## config.mk

```make
export PLATFORM = ihp-sg13g2
export DESIGN_NAME = shift_req_arbiter
export DESIGN_NICKNAME = d
export VERILOG_FILES = /design/src/rtl/shift_req_arbiter.sv
export SDC_FILE = /design/constraint.sdc
export NUM_CORES = 1
export LEC_CHECK = 0
export ABC_AREA = 1
export BUFFER_PORTS_ARGS = -buffer_cell sg13g2_buf_2
export CAP_MARGIN = 20
export CORE_AREA = 20 20 107 110
export DETAILED_ROUTE_END_ITERATION = 10
export DIE_AREA = 0 0 127 130
export PLACE_DENSITY = 0.86
export SETUP_SLACK_MARGIN = 0.5
export SYNTH_ARGS = -nofsm -noshare
export SYNTH_HDL_FRONTEND = slang
export SYNTH_SLANG_ARGS = --single-unit
```

## constraint.sdc

```tcl
create_clock -name clk -period 2.2 [get_ports clk]
set_clock_uncertainty 0.2 [all_clocks]
set_input_delay 0.11 -clock clk [delete_from_list [all_inputs] [get_ports clk]]
set_output_delay 0.11 -clock clk [all_outputs]
set_load 0.01 [all_outputs]
```

## src/rtl/shift_req_arbiter.sv

```systemverilog
// Purpose: round-robin share of one external barrel shifter between two FPU requesters, tagged responses.
// Latency: 2 cycles accept-to-response (issue register, then result register); 1 op/cycle sustained.
// Backpressure: rsp_ready=0 stalls the result register, then stage 1; readies drop once both stages are full.
module shift_req_arbiter #(
    parameter int W  = 16,
    parameter int SW = 4
) (
    input  logic          clk,
    input  logic          rst_n,
    input  logic          req0_valid,
    output logic          req0_ready,
    input  logic [W-1:0]  req0_a,
    input  logic [SW-1:0] req0_s,
    input  logic          req1_valid,
    output logic          req1_ready,
    input  logic [W-1:0]  req1_a,
    input  logic [SW-1:0] req1_s,
    output logic [W-1:0]  sh_a,
    output logic [SW-1:0] sh_s,
    input  logic [W-1:0]  sh_y,
    output logic          rsp_valid,
    input  logic          rsp_ready,
    output logic [W-1:0]  rsp_y,
    output logic          rsp_id,
    output logic          busy
);

    // Issue stage holding the operation currently presented to the shifter
    logic          s1_v;
    logic [W-1:0]  s1_a;
    logic [SW-1:0] s1_s;
    logic          s1_id;

    // Last requester granted; 1 means req0 has priority on the next contest
    logic          lrg;

    logic          s2_load;
    logic          s1_free;
    logic          g0;
    logic          g1;
    logic          accept;

    // Stage 2 takes stage 1 whenever the result slot is empty or being drained
    assign s2_load = s1_v & (~rsp_valid | rsp_ready);
    assign s1_free = ~s1_v | s2_load;

    // Round-robin grant; g0 and g1 are mutually exclusive
    assign g0     = req0_valid & (~req1_valid | lrg);
    assign g1     = req1_valid & (~req0_valid | ~lrg);
    assign accept = s1_free & (g0 | g1);

    // Readies are independent of the requester's own valid; held low while in reset
    assign req0_ready = rst_n & s1_free & (~req1_valid | lrg);
    assign req1_ready = rst_n & s1_free & (~req0_valid | ~lrg);

    // Shifter inputs come only from registers, so no req-to-shifter combinational path exists
    assign sh_a = s1_a;
    assign sh_s = s1_s;

    assign busy = s1_v | rsp_valid;

    // Issue register: load the granted operation, or empty out when drained with no refill
    always_ff @(posedge clk or negedge rst_n) begin
        if (!rst_n) begin
            s1_v  <= 1'b0;
            s1_a  <= '0;
            s1_s  <= '0;
            s1_id <= 1'b0;
            lrg   <= 1'b1;
        end else if (accept) begin
            s1_v  <= 1'b1;
            s1_a  <= g1 ? req1_a : req0_a;
            s1_s  <= g1 ? req1_s : req0_s;
            s1_id <= g1;
            lrg   <= g1;
        end else if (s2_load) begin
            s1_v  <= 1'b0;
        end
    end

    // Result register: capture shifter output with its tag, hold under backpressure
    always_ff @(posedge clk or negedge rst_n) begin
        if (!rst_n) begin
            rsp_valid <= 1'b0;
            rsp_y     <= '0;
            rsp_id    <= 1'b0;
        end else if (s2_load) begin
            rsp_valid <= 1'b1;
            rsp_y     <= sh_y;
            rsp_id    <= s1_id;
        end else if (rsp_valid && rsp_ready) begin
            rsp_valid <= 1'b0;
        end
    end

endmodule

```

======== After elaboration in Yosys (flattened, before gate mapping) ========
Cells that the tools add are included.
storage, ports and cells
  register bits ........................... 41
  input port bits ......................... 61
  output and inout port bits .............. 41
  logic and storage cells ................. 35
operators by class
  multiplexer cells ....................... 6
  bitwise logic cells ..................... 18
  reduce and logical (&&, ||, !) cells .... 3
operators with widths
  operator            count
  two-way mux 16 bit  1
  AND 1 bit           7
  OR 1 bit            6
  NOT 1 bit           5
  two-way mux 1 bit   4
  two-way mux 4 bit   1
  nonzero test 2 bit  2
  logical AND 1 bit   1

======== Longest topological paths before layout ========
Gate-level depths: netlist of run 1.
  depth in word-level cells ............... 6
  mapped depth ............................ 8
  depth with buffers taken out ............ 7

======== Least setup slack after synthesis of run 1 ========
Ideal clock, no wire load.
  path type ............................... reg-to-reg
  start point ............................. register rsp_valid
  end point ............................... register s1_a[10] (netlist: sh_a[10])
  setup time .............................. 117 ps
  data arrival time ....................... 705 ps
  data required time ...................... 1883 ps
  slack ................................... 1177 ps
  cell stages (with the launch flop) ...... 8
  buffers on the path ..................... 2
  clock period less this slack ............ 1023 ps
  cells stage by stage .................... dfrbpq_1 > nand3_1 > o21ai_1 > buf_8 > inv_8 > buf_16 > nand2_2 > nand2_2
on the way
  longest elaborated chain between the ends .. 5
ends and longest elaborated chain
  what                    RTL line  text
  start, declared         21        output logic rsp_valid,
  start signal, assigned  84        rsp_valid <= 1'b0;
  start signal, assigned  88        rsp_valid <= 1'b1;
  start signal, assigned  92        rsp_valid <= 1'b0;
  NOT 1 bit               44        assign s2_load = s1_v & (~rsp_valid | rsp_ready);
  OR 1 bit                44
  AND 1 bit               44
  OR 1 bit                45        assign s1_free = ~s1_v | s2_load;
  AND 1 bit               50        assign accept = s1_free & (g0 | g1);
  end signal, assigned    72        s1_a <= g1 ? req1_a : req0_a;
  end, declared           30        logic [W-1:0] s1_a;
No other way between the ends.
A chain may end at the register's enable or synchronous reset.

======== Worst setup path after layout of run 1 ========
  start point ............................. input rsp_ready
  end point ............................... register s1_a[14] (netlist: sh_a[14])
on the way
  longest elaborated chain between the ends .. 4
ends and longest elaborated chain
  what             RTL line  text
  start, declared  22        input logic rsp_ready,
  OR 1 bit         44
  AND 1 bit        44
  OR 1 bit         45
  AND 1 bit        50
No other way between the ends.

==> reports/qor.yml, run 1 <==
start_util_pct: 51.93
wl_metal2_mm: 5.757
power_frac_clock_pct: 15.0
grt_first_pass_wirelength_mm: 14.74
power.leakage_nw: 168.6
htree_levels: 3
track_usage_pct: 8.144
p_switching_w: 0.0004860
via_per_inst: 5.041
intPower_w: 0.001684
maxUsedRoutingLayer: "Metal4"
wl_metal3_mm: 3.673
num_io_pins: 102
synth_nets: 275
switching_share_pct: 22.39
worstPathArrival_ps: 1530
period_minus_slack_ps: 1615
fmax_mhz: 619.2
slew_headroom_pct: 85.59
seq_power_share_pct: 58.9
io_buffers: 101
totalWireLength_mm: 9.846
cts_tree: "built"
synthesis.instances: 214
synthesis.area_mm2: 0.003901
grt_pass1_vias: 2086
ys_seq_area_share_pct: 51.49
clkSinkCount: 41
firstDrtPassIters: 4
dr.first_iter.drc_count: 153
gp_congestion: 0.5383
grt_antenna_before_repair: 0
status: "completed"
clock_latency_ps: 220
slew_violations: 0
hold_path.class: "input pin to async pin"
n_antenna_cell: 0
root_buffer: "buf_4"
nets: 451
setup_violations: 0
combPwrFrac_pct: 26.1
cts.path.max_buffers: 2
p_per_area_mw_per_mm2: 374.4
end_kind: "flip-flop"
synth_top_area_share_pct: 51.49
path_class: "input pin to flip-flop"
r2r-start: "lrg$_DFFE_PN1P_"
utilization_pct: 77.17
die_x_um: 127
fanout_violations: 0
avgSynthCellArea_um2: 18.23
grt.overflow.total: 0
die_h_um: 130
worst-path-max-fanout: 8
mostFrequentLayoutCell: "buf_2"
dp_hpwl_mm: 6.871
startpoint_type: "input pin"
grt_start_max_net_pins: 9
wire_per_inst_um: 24.93
clk_pin_slew_ps: 40
final_cell_mix: "buf_2 (102), nand2_2 (61), dlygate4sd3_1 (57), nand2_1 (51), dfrbpq_1 (41)"
drive_gt1_share_pct: 44.05
synth_cell_types: 17
hold_viol_final: 0
tightest_slew_ps: 361.4
num_rows: 23
taps: 0
ys.warnings.count: 1
synth_area_leader_cell: "dfrbpq_1"
synth_area_leaders: "dfrbpq_1 (51%), nand2_2 (17%), nand2_1 (9.5%), mux2_1 (7.9%), nand3_1 (4.9%)"
synthToLayoutAreaGrowth_pct: 48.60
die_area_mm2: 0.01651
finalCritPeriodShare_pct: 73.41
drv_cap: 0
numCtsBuffers: 9
fin_tns_setup_ps: 0
dr_wl_metal4_um: 415
ir_worst_vdd_mv: 3.541
critPathRequiredTime_ps: 2110
drc_errors: 0
core-area_mm2: 0.007512
rsz0062_at_grt: "false"
final_antenna_net_count: 0
ys_seq_elements: 41
startpoint: "rsp_ready"
vias: 1991
==> logic make-up after synthesis <==
group / share of synthesized area [%]
flops: 51.49
simple gates: 32.09
buf+inv: 8.047
mux: 7.907
compound gates: 0.4651
==> flip-flops by register name, indices dropped and copies added (netlist names) <==
register,count
lrg,1
rsp_id,1
rsp_valid,1
rsp_y,16
s1_id,1
s1_v,1
sh_a,16
sh_s,4
==> cells in the mapped netlist (all sizes together) <==
library cell,n
nor2b,1
nand3,21
o21ai,1
nand2,112
buf,14
a21oi,1
inv,4
mux2,17
dfrbpq,41
nand2b,2
==> worst paths after layout <==
kind                                   endpoint  slack, ps  cells after the start
setup reg to reg            sh_a[5]$_DFFE_PN0P_        610                      9
setup / recovery           sh_a[14]$_DFFE_PN0P_        580                     10
hold / removal              sh_s[3]$_DFFE_PN0P_         60                      2
max in group asynchronous  sh_a[11]$_DFFE_PN0P_       1410                      3
hold reg to reg             sh_a[9]$_DFFE_PN0P_        100                      2
min in group clk               s1_v$_DFFE_PN0P_         70                      3
==> metrics by stage <==
step / worst slack (ps) / hold slack, ps / cells / area (µm²) / power, W
floorplan: 1177 / 7.008 / 214 / 3901 / 0.001575
global placement: 742.7 / 82.74 / 322 / 4696 / 0.001748
detailed placement: 651.7 / 85.97 / 322 / 4696 / 0.001763
CTS: 519.9 / 56.85 / 395 / 5795 / 0.002177
global route: 502.0 / 56.46 / 395 / 5797 / 0.002271
finish: 584.9 / 61.35 / 395 / 5797 / 0.002171
==> power groups by stage <==
stage	combinational [W]	clock, W	sequential (W)
floorplan	0.000264	0	0.00131
global placement	0.000466	0	0.00128
detailed placement	0.000476	0	0.00129
CTS	0.000564	0.000336	0.00128
global route	0.000613	0.000368	0.00129
finish	0.000566	0.000326	0.00128
==> critical path, stage by stage <==
cell and delay [ps]:
dlygate4sd3_1 360, buf_2 90, inv_4 20, nand3_1 130, o21ai_1 210, inv_8 50, buf_1 190, buf_1 230
nand2_2 80, nand2_2 50
==> metal layers <==
| layer | global-route usage (%) | vias up |
|---|---|---|
| Metal2 | 23.23 | 865 |
| Metal4 | 0.3895 | 0 |
| Metal3 | 10.44 | 57 |
| Metal1 | - | 1069 |
| Metal5 | 0 | - |
==> final cells by class <==
cell class / instances / area, µm²
Timing Repair Buffer: 179 / 2001
Clock inverter: 7 / 38.10
Clock buffer: 9 / 130.6
Inverter: 4 / 39.92
Fill cell: 288 / 1715
Sequential cell: 41 / 2009
Multi-Input combinational cell: 155 / 1579
==> timing repair <==
| item | 4_1_cts | 5_1_grt |
|---|---|---|
| hold buffers | 57 | 0 |
| resized for setup | 0 | 1 |
| setup buffers | 0 | 0 |
| setup endpoints to repair | 0 | 8 |
| hold endpoints to repair | 38 | 0 |
Note: power is estimated with default switching activity, not from simulation.
==> inputs of run 2 (changes only) <==
--- a/config.mk
+++ b/config.mk
@@ -8,10 +8,10 @@
 export ABC_AREA = 1
 export BUFFER_PORTS_ARGS = -buffer_cell sg13g2_buf_2
 export CAP_MARGIN = 20
-export CORE_AREA = 20 20 107 110
+export CORE_AREA = 20 20 148 88
 export DETAILED_ROUTE_END_ITERATION = 10
-export DIE_AREA = 0 0 127 130
-export PLACE_DENSITY = 0.86
+export DIE_AREA = 0 0 168 108
+export PLACE_DENSITY = 0.8
 export SETUP_SLACK_MARGIN = 0.5
 export SYNTH_ARGS = -nofsm -noshare
 export SYNTH_HDL_FRONTEND = slang
==> constraint.sdc (replaced) <==
create_clock -name clk -period 1.5 [get_ports clk]
set_clock_uncertainty 0.2 [all_clocks]
set_input_delay 0.075 -clock clk [delete_from_list [all_inputs] [get_ports clk]]
set_output_delay 0.075 -clock clk [all_outputs]
set_load 0.01 [all_outputs]
==> reports/qor.yml, run 2 (synthesis gave the netlist of run 1 again) <==
drive_gt1_share_pct: 53.44  # was 44.05%
dp_hpwl_mm: 7.436  # was 6.871 mm
track_usage_pct: 8.207  # was 8.144%
die_area_mm2: 0.01814  # was 0.01651 mm²
gp_congestion: 0.5680  # was 0.5383
utilization_pct: 78.08  # was 77.17%
start_util_pct: 47.55  # was 51.93%
clk_pin_slew_ps: 50  # was 40 ps
grt.overflow.total: 0  # unchanged
mostFrequentLayoutCell: "buf_2"  # unchanged
hold_path.class: "input pin to flip-flop"  # was input pin to async pin
clkSinkCount: 41  # unchanged
wire_per_inst_um: 26.68  # was 24.93 µm
cts.path.max_buffers: 2  # unchanged
grt_first_pass_wirelength_mm: 16.68  # was 14.74 mm
worst_slack_ps: 385.8  # was 584.9 ps
drc_errors: 0  # unchanged
synthToLayoutAreaGrowth_pct: 64.23  # was 48.60%
min_to: "rsp_valid$_DFFE_PN0P_"
hold_viol_final: 2  # was 0
rsz0062_at_grt: "true"  # was false
final_antenna_net_count: 0  # unchanged
io_buffers: 101  # unchanged
power.leakage_nw: 189.8  # was 168.6 nW
hold_buffers: 60  # was 57
r2r_cells: 8  # was 9
cts_tree: "built"  # unchanged
n_fill_cell: 294  # was 288
taps: 0  # unchanged
whs_path_depth: 4
totalWireLength_mm: 11.23  # was 9.846 mm
tightest_slew_ps: 249.1  # was 361.4 ps
core-area_mm2: 0.008205  # was 0.007512 mm²
fanout_violations: 0  # unchanged
setup_violations: 0  # unchanged
drv_cap: 0  # unchanged
critPathMostFrequentCell: "buf_2"
numCtsBuffers: 9  # unchanged
fmax_mhz: 897.5
htree_levels: 3  # unchanged
num_io_pins: 102  # unchanged
ir_worst_vdd_mv: 7.055  # was 3.541 mV
nets: 477  # was 451
dr_wl_metal4_um: 115  # was 415 µm
grt_start_max_net_pins: 9  # unchanged
worstHoldStart: "rsp_ready"
clock_latency_ps: 230  # was 220 ps
startpoint_type: "flip-flop"  # was input pin
path_class: "flip-flop to output pin"  # was input pin to flip-flop
end_kind: "output pin"  # was flip-flop
finalCritPeriodShare_pct: 74.28
wl_metal2_mm: 5.771  # was 5.757 mm
die_h_um: 108  # was 130 µm
path_delay_family: "buffers and inverters"  # unchanged
grt_pass1_vias: 2368  # was 2086
crit_path_max_incr_delay_ps: 210  # was 360 ps
slew_headroom_pct: 90.06  # was 85.59%
worstPathArrival_ps: 840  # was 1530 ps
status: "finished, violations left"  # was completed
rrSetupSlack_ps: 390  # was 610 ps
slew_violations: 0  # unchanged
pre_cts_ws_ps: 103.4  # was 651.7 ps
r2r-start: "s1_v$_DFFE_PN0P_"  # was lrg$_DFFE_PN1P_
p_per_area_mw_per_mm2: 523.4  # was 374.4 mW/mm²
slowest_stage: "dfrbpq_2"  # was dlygate4sd3_1
path_buf_inv: 3  # was 6
violations: "negative hold slack"
fin_tns_setup_ps: 0  # unchanged
vias: 2142  # was 1991
n_antenna_cell: 0  # unchanged
crit_path_cell_trace: "inv_2 -> nand2_2 -> buf_2 -> nor2b_1 -> buf_2"  # was dlygate4sd3_1 -> buf_2 -> inv_4 -> nand3_1 -> o21ai_1 -> inv_8 -> buf_1 -> buf_1 -> nand2_2 -> nand2_2
die_x_um: 168  # was 127 µm
num_rows: 17  # was 23
final_cell_mix: "buf_2 (108), nand2_2 (87), dlygate4sd3_1 (60), dfrbpq_1 (38), nand2_1 (25)"  # was buf_2 (102), nand2_2 (61), dlygate4sd3_1 (57), nand2_1 (51), dfrbpq_1 (41)
whs_ps: -128.8  # was 61.35 ps
r2r-end: "s1_id$_DFFE_PN0P_"  # was sh_a[5]$_DFFE_PN0P_
critPathRequiredTime_ps: 1220  # was 2110 ps
wl_metal3_mm: 5.345  # was 3.673 mm
root_buffer: "buf_4"  # unchanged
via_per_inst: 5.088  # was 5.041
worst-path-max-fanout: 6  # was 8
grt_antenna_before_repair: 0  # unchanged
firstDrtPassIters: 4  # unchanged
period_minus_slack_ps: 1114
dr.first_iter.drc_count: 99  # was 153
-- run 2: cell count changes in the layout (fill, tap and decap cells not counted), sizes merged --
cell,previous run,this run
buf,131,154
dlygate4sd3,57,60
-- run 2: stage by stage --
step	instances	hold slack, ps	instance area, µm²	total power (W)
finish	421	-128.8	6407	0.003353
global route	421	-139.5	6407	0.003494
CTS	415	-127.8	6267	0.003310
detailed placement	327	69.01	4741	0.002609
global placement	327	70.20	4741	0.002593
floorplan	214	-27.99	3903	0.002312
-- run 2: how the worst max path moves through the flow --
stage | from | end | cells after the start
6_report | lrg$_DFFE_PN1P_ | req1_ready | 5
5_1_grt | lrg$_DFFE_PN1P_ | req1_ready | 5
4_1_cts | lrg$_DFFE_PN1P_ | req1_ready | 5
3_5_place_dp | s1_v$_DFFE_PN0P_ | sh_a[4]$_DFFE_PN0P_ | 6
3_3_place_gp | s1_v$_DFFE_PN0P_ | sh_s[3]$_DFFE_PN0P_ | 5
2_1_floorplan | rsp_valid$_DFFE_PN0P_ | sh_a[10]$_DFFE_PN0P_ | 7
-- run 2: where the power goes --
group | switching, W | total, W | internal (W)
Clock | 0.000254 | 0.000488 | 0.000234
Sequential | 0.000103 | 0.00189 | 0.00178
Combinational | 0.000430 | 0.000979 | 0.000549
Total | 0.000786 | 0.00335 | 0.00257
-- run 2: final cells by class --
type / count / area (µm²) / share of cell area, %
clock buffer: 9 / 130.6 / 2.039
clock inverter: 7 / 38.10 / 0.5947
inverter: 4 / 41.73 / 0.6514
multi-input combinational: 155 / 1678 / 26.20
sequential: 41 / 2014 / 31.44
timing repair buffer: 205 / 2504 / 39.08
-- run 2: worst reg2reg max path: cells and delay by family (launching register included) --
kind,cells,stage delay [ps]
buf+inv,4,360
simple gates,3,170
compound gates,1,70
flops,1,190
-- run 2: routing by layer --
metal	GRT usage, %	part of all wire (%)
Metal2	19.35	51
Metal3	14.05	48
Metal4	0	1.0
Metal5	0	0
-- run 2: timing repair --
| item | in CTS | in global routing |
|---|---|---|
| cloned | 0 | 0 |
| resized for setup | 39 | 27 |
| endpoints found under the setup margin | 37 | 34 |
| pin swaps | 5 | 6 |
| hold endpoints to repair | 43 | 2 |
| setup buffers | 12 | 6 |
==> inputs of run 3 (changes only) <==
--- a/config.mk
+++ b/config.mk
@@ -5,13 +5,13 @@
 export SDC_FILE = /design/constraint.sdc
 export NUM_CORES = 1
 export LEC_CHECK = 0
-export ABC_AREA = 1
+export ABC_AREA = 0
 export BUFFER_PORTS_ARGS = -buffer_cell sg13g2_buf_2
 export CAP_MARGIN = 20
-export CORE_AREA = 20 20 148 88
+export CORE_AREA = 20 20 149 88
 export DETAILED_ROUTE_END_ITERATION = 10
-export DIE_AREA = 0 0 168 108
-export PLACE_DENSITY = 0.8
+export DIE_AREA = 0 0 169 108
+export PLACE_DENSITY = 0.77
 export SETUP_SLACK_MARGIN = 0.5
 export SYNTH_ARGS = -nofsm -noshare
 export SYNTH_HDL_FRONTEND = slang
==> constraint.sdc (replaced) <==
create_clock -name clk -period 0.9 [get_ports clk]
set_clock_uncertainty 0.2 [all_clocks]
set_input_delay 0.045 -clock clk [delete_from_list [all_inputs] [get_ports clk]]
set_output_delay 0.045 -clock clk [all_outputs]
set_load 0.01 [all_outputs]
==> reports/qor.yml, run 3 <==
grt_first_pass_wirelength_mm: 15.08  # was 16.68 mm
fanout_violations: 0  # unchanged
final_antenna_net_count: 0  # unchanged
ys.flop_type: "dfrbpq_1"  # unchanged
clock_latency_ps: 230  # about the same
n_fill_cell: 342  # was 294
track_usage_pct: 7.410  # was 8.207%
mostFrequentLayoutCell: "buf_2"  # unchanged
r2r-end: "sh_s[0]$_DFFE_PN0P_"  # was s1_id$_DFFE_PN0P_
whs_ps: -205.8  # was -128.8 ps
status: "finished, violations left"  # unchanged
taps: 0  # unchanged
avgSynthCellArea_um2: 19.74  # was 18.23 µm²
firstDrtPassIters: 4  # unchanged
start_util_pct: 42.27  # was 47.55%
seq_power_share_pct: 56.1  # was 56.2%
totalWireLength_mm: 11.12  # was 11.23 mm
cts_tree: "built"  # unchanged
setup_violations: 44  # was 0
startpoint: "lrg$_DFFE_PN1P_"  # unchanged
pre_cts_ws_ps: -161.0  # was 103.4 ps
dr.first_iter.drc_count: 209  # was 99
die_x_um: 169  # was 168 µm
violations: "negative hold slack, negative setup slack"  # was negative hold slack
ys_seq_elements: 41  # unchanged
synthesis.instances: 177  # was 214
n_antenna_cell: 0  # unchanged
nets: 414  # was 477
hold_path.class: "input pin to async pin"  # was input pin to flip-flop
worst_slack_ps: -200.8  # was 385.8 ps
grt.overflow.total: 0  # unchanged
synth.most_common_cell: "dfrbpq_1"  # was nand2_2
slew_violations: 0  # unchanged
tightest_slew_ps: 235.9  # was 249.1 ps
die_h_um: 108  # unchanged
io_buffers: 101  # unchanged
dp.cells: 303  # was 327
num_io_pins: 102  # unchanged
ys_seq_area_share_pct: 57.49  # was 51.49%
drive_gt1_share_pct: 51.40  # was 53.44%
multi_input_area_mm2: 0.001196  # was 0.001678 mm²
wire_per_inst_um: 31.05  # was 26.68 µm
worst-path-max-fanout: 7  # was 6
switching_share_pct: 21.64  # was 23.44%
root_buffer: "buf_4"  # unchanged
grt_antenna_before_repair: 0  # unchanged
die_area_mm2: 0.01825  # was 0.01814 mm²
slew_headroom_pct: 90.59  # was 90.06%
power_w: 0.005323  # was 0.003353 W
intPower_w: 0.004171  # was 0.002567 W
drc_errors: 0  # unchanged
synth_common_cells: "dfrbpq_1 (41), inv_1 (22), o21ai_1 (22)"  # was nand2_2 (61), nand2_1 (51), dfrbpq_1 (41)
synth_cell_types: 20  # was 17
grt_pass1_vias: 2001  # was 2368
drv_cap: 0  # unchanged
dp_hpwl_mm: 7.291  # was 7.436 mm
rrSetupSlack_ps: -200  # was 390 ps
ir_worst_vdd_mv: 12.39  # was 7.055 mV
clk_pin_slew_ps: 50  # about the same
numCtsBuffers: 9  # unchanged
hold_viol_final: 79  # was 2
synthToLayoutAreaGrowth_pct: 68.48  # was 64.23%
p_switching_w: 0.001152  # was 0.0007861 W
power.leakage_nw: 216.1  # was 189.8 nW
fin_tns_setup_ps: -6402  # was 0 ps
htree_levels: 3  # unchanged
fmax_mhz: 908.5
path_class: "flip-flop to flip-flop"  # was flip-flop to output pin
grt_start_max_net_pins: 9  # unchanged
worstPathArrival_ps: 1000  # was 840 ps
combPwrFrac_pct: 27.8  # was 29.2%
synth_area_leaders: "dfrbpq_1 (57%), mux2_1 (8.8%), nand3b_1 (7.3%), a22oi_1 (6.5%), o21ai_1 (5.7%)"  # was dfrbpq_1 (51%), nand2_2 (17%), nand2_1 (9.5%), mux2_1 (7.9%), nand3_1 (4.9%)
num_rows: 17  # unchanged
end_kind: "flip-flop"  # was output pin
fin_cells: 358  # was 421
gp_congestion: 0.5441  # was 0.5680
period_minus_slack_ps: 1101
p_per_area_mw_per_mm2: 904.1  # was 523.4 mW/mm²
cts.path.max_buffers: 2  # unchanged
synth_top_area_share_pct: 57.49  # was 51.49%
critPathRequiredTime_ps: 800  # was 1220 ps
finalCritPeriodShare_pct: 122.3
startpoint_type: "flip-flop"  # unchanged
r2r_cells: 5  # was 8
rsz0062_at_grt: "true"  # unchanged
power_frac_clock_pct: 16.0  # was 14.6%
synth_nets: 238  # was 275
ys.warnings.count: 1  # unchanged
synth_area_leader_cell: "dfrbpq_1"  # unchanged
core-area_mm2: 0.008266  # was 0.008205 mm²
synthesis.area_mm2: 0.003495  # was 0.003901 mm²
final_cell_mix: "buf_2 (69), buf_1 (51), buf_8 (50), dfrbpq_2 (40), inv_1 (29)"  # was buf_2 (108), nand2_2 (87), dlygate4sd3_1 (60), dfrbpq_1 (38), nand2_1 (25)
r2r-start: "lrg$_DFFE_PN1P_"  # was s1_v$_DFFE_PN0P_
vias: 2066  # was 2142
via_per_inst: 5.771  # was 5.088
seqCellArea_mm2: 0.002081  # was 0.002014 mm²
clkSinkCount: 41  # unchanged
-- run 3: changes by cell type after synthesis, moves of 2 or more --
cell | previous run | this run
nand2_2 | 61 | 2
nand2_1 | 51 | 6
a22oi_1 | 0 | 21
nand3_1 | 21 | 0
o21ai_1 | 1 | 22
inv_1 | 2 | 22
nand3b_1 | 0 | 20
nor2_1 | 0 | 3
buf_1 | 2 | 4
buf_16 | 2 | 0
nor2b_1 | 1 | 3
-- run 3: worst max-delay path by stage --
stage	to	slack (ps)
after global placement	sh_a[7]$_DFFE_PN0P_	-100
after detailed placement	sh_s[2]$_DFFE_PN0P_	-160
after CTS	sh_s[2]$_DFFE_PN0P_	-160
after global routing	req1_ready	-280
final	sh_s[0]$_DFFE_PN0P_	-200
after floorplan	sh_a[7]$_DFFE_PN0P_	-80
-- run 3: cells by family (layout without fill, tap and decap cells) --
| kind of cell | after synthesis | in the layout | synth area share, % |
|---|---|---|---|
| buffers and inverters | 35 | 216 | 8.829 |
| and+or+nand+nor | 40 | 40 | 12.36 |
| DFF | 41 | 41 | 57.49 |
| AOI/OAI and AO/OA | 44 | 44 | 12.49 |
| muxes | 17 | 17 | 8.829 |
-- run 3: power by group through the flow --
stage	logic [W]	clock network [W]	registers, W
finish	0.00148	0.000854	0.00299
global route	0.00156	0.000944	0.00300
CTS	0.00138	0.000827	0.00297
detailed placement	0.000901	0	0.00295
global placement	0.000875	0	0.00294
floorplan	0.000385	0	0.00299
-- run 3: per-stage QoR --
step,area [µm²],utilization (%)
floorplan,3607,-
finish,5888,71.22
global placement,4716,57.05
CTS,5755,69.62
detailed placement,4716,57.05
global route,5888,71.22
-- run 3: layout make-up --
cell class                 instances  share of cell area [%]
sequential                        41                   35.35
timing repair buffer             178                   39.45
clock inverter                     7                  0.6471
clock buffer                       9                   2.219
multi-input combinational        101                   20.31
inverter                          22                   2.034
-- run 3: layer usage --
metal / GRT usage [%] / wire (µm)
Metal2: 22.41 / 7063
Metal3: 8.838 / 3559
Metal4: 0 / 493
Metal5: 0 / 0
-- run 3: worst max-delay path: stages, from the launching register on --
cell and delay [ps]:
dfrbpq_2 210, nand2b_2 100, nand2_2 110, buf_4 130
o21ai_1 130, a22oi_1 100
-- run 3: what timing repair did --
action                                  in CTS  in global routing
setup buffers                               29                 10
pin swaps                                   13                  7
gates resized for setup                     60                  8
endpoints found under the setup margin     116                 82
endpoints found under the hold margin       79                 79
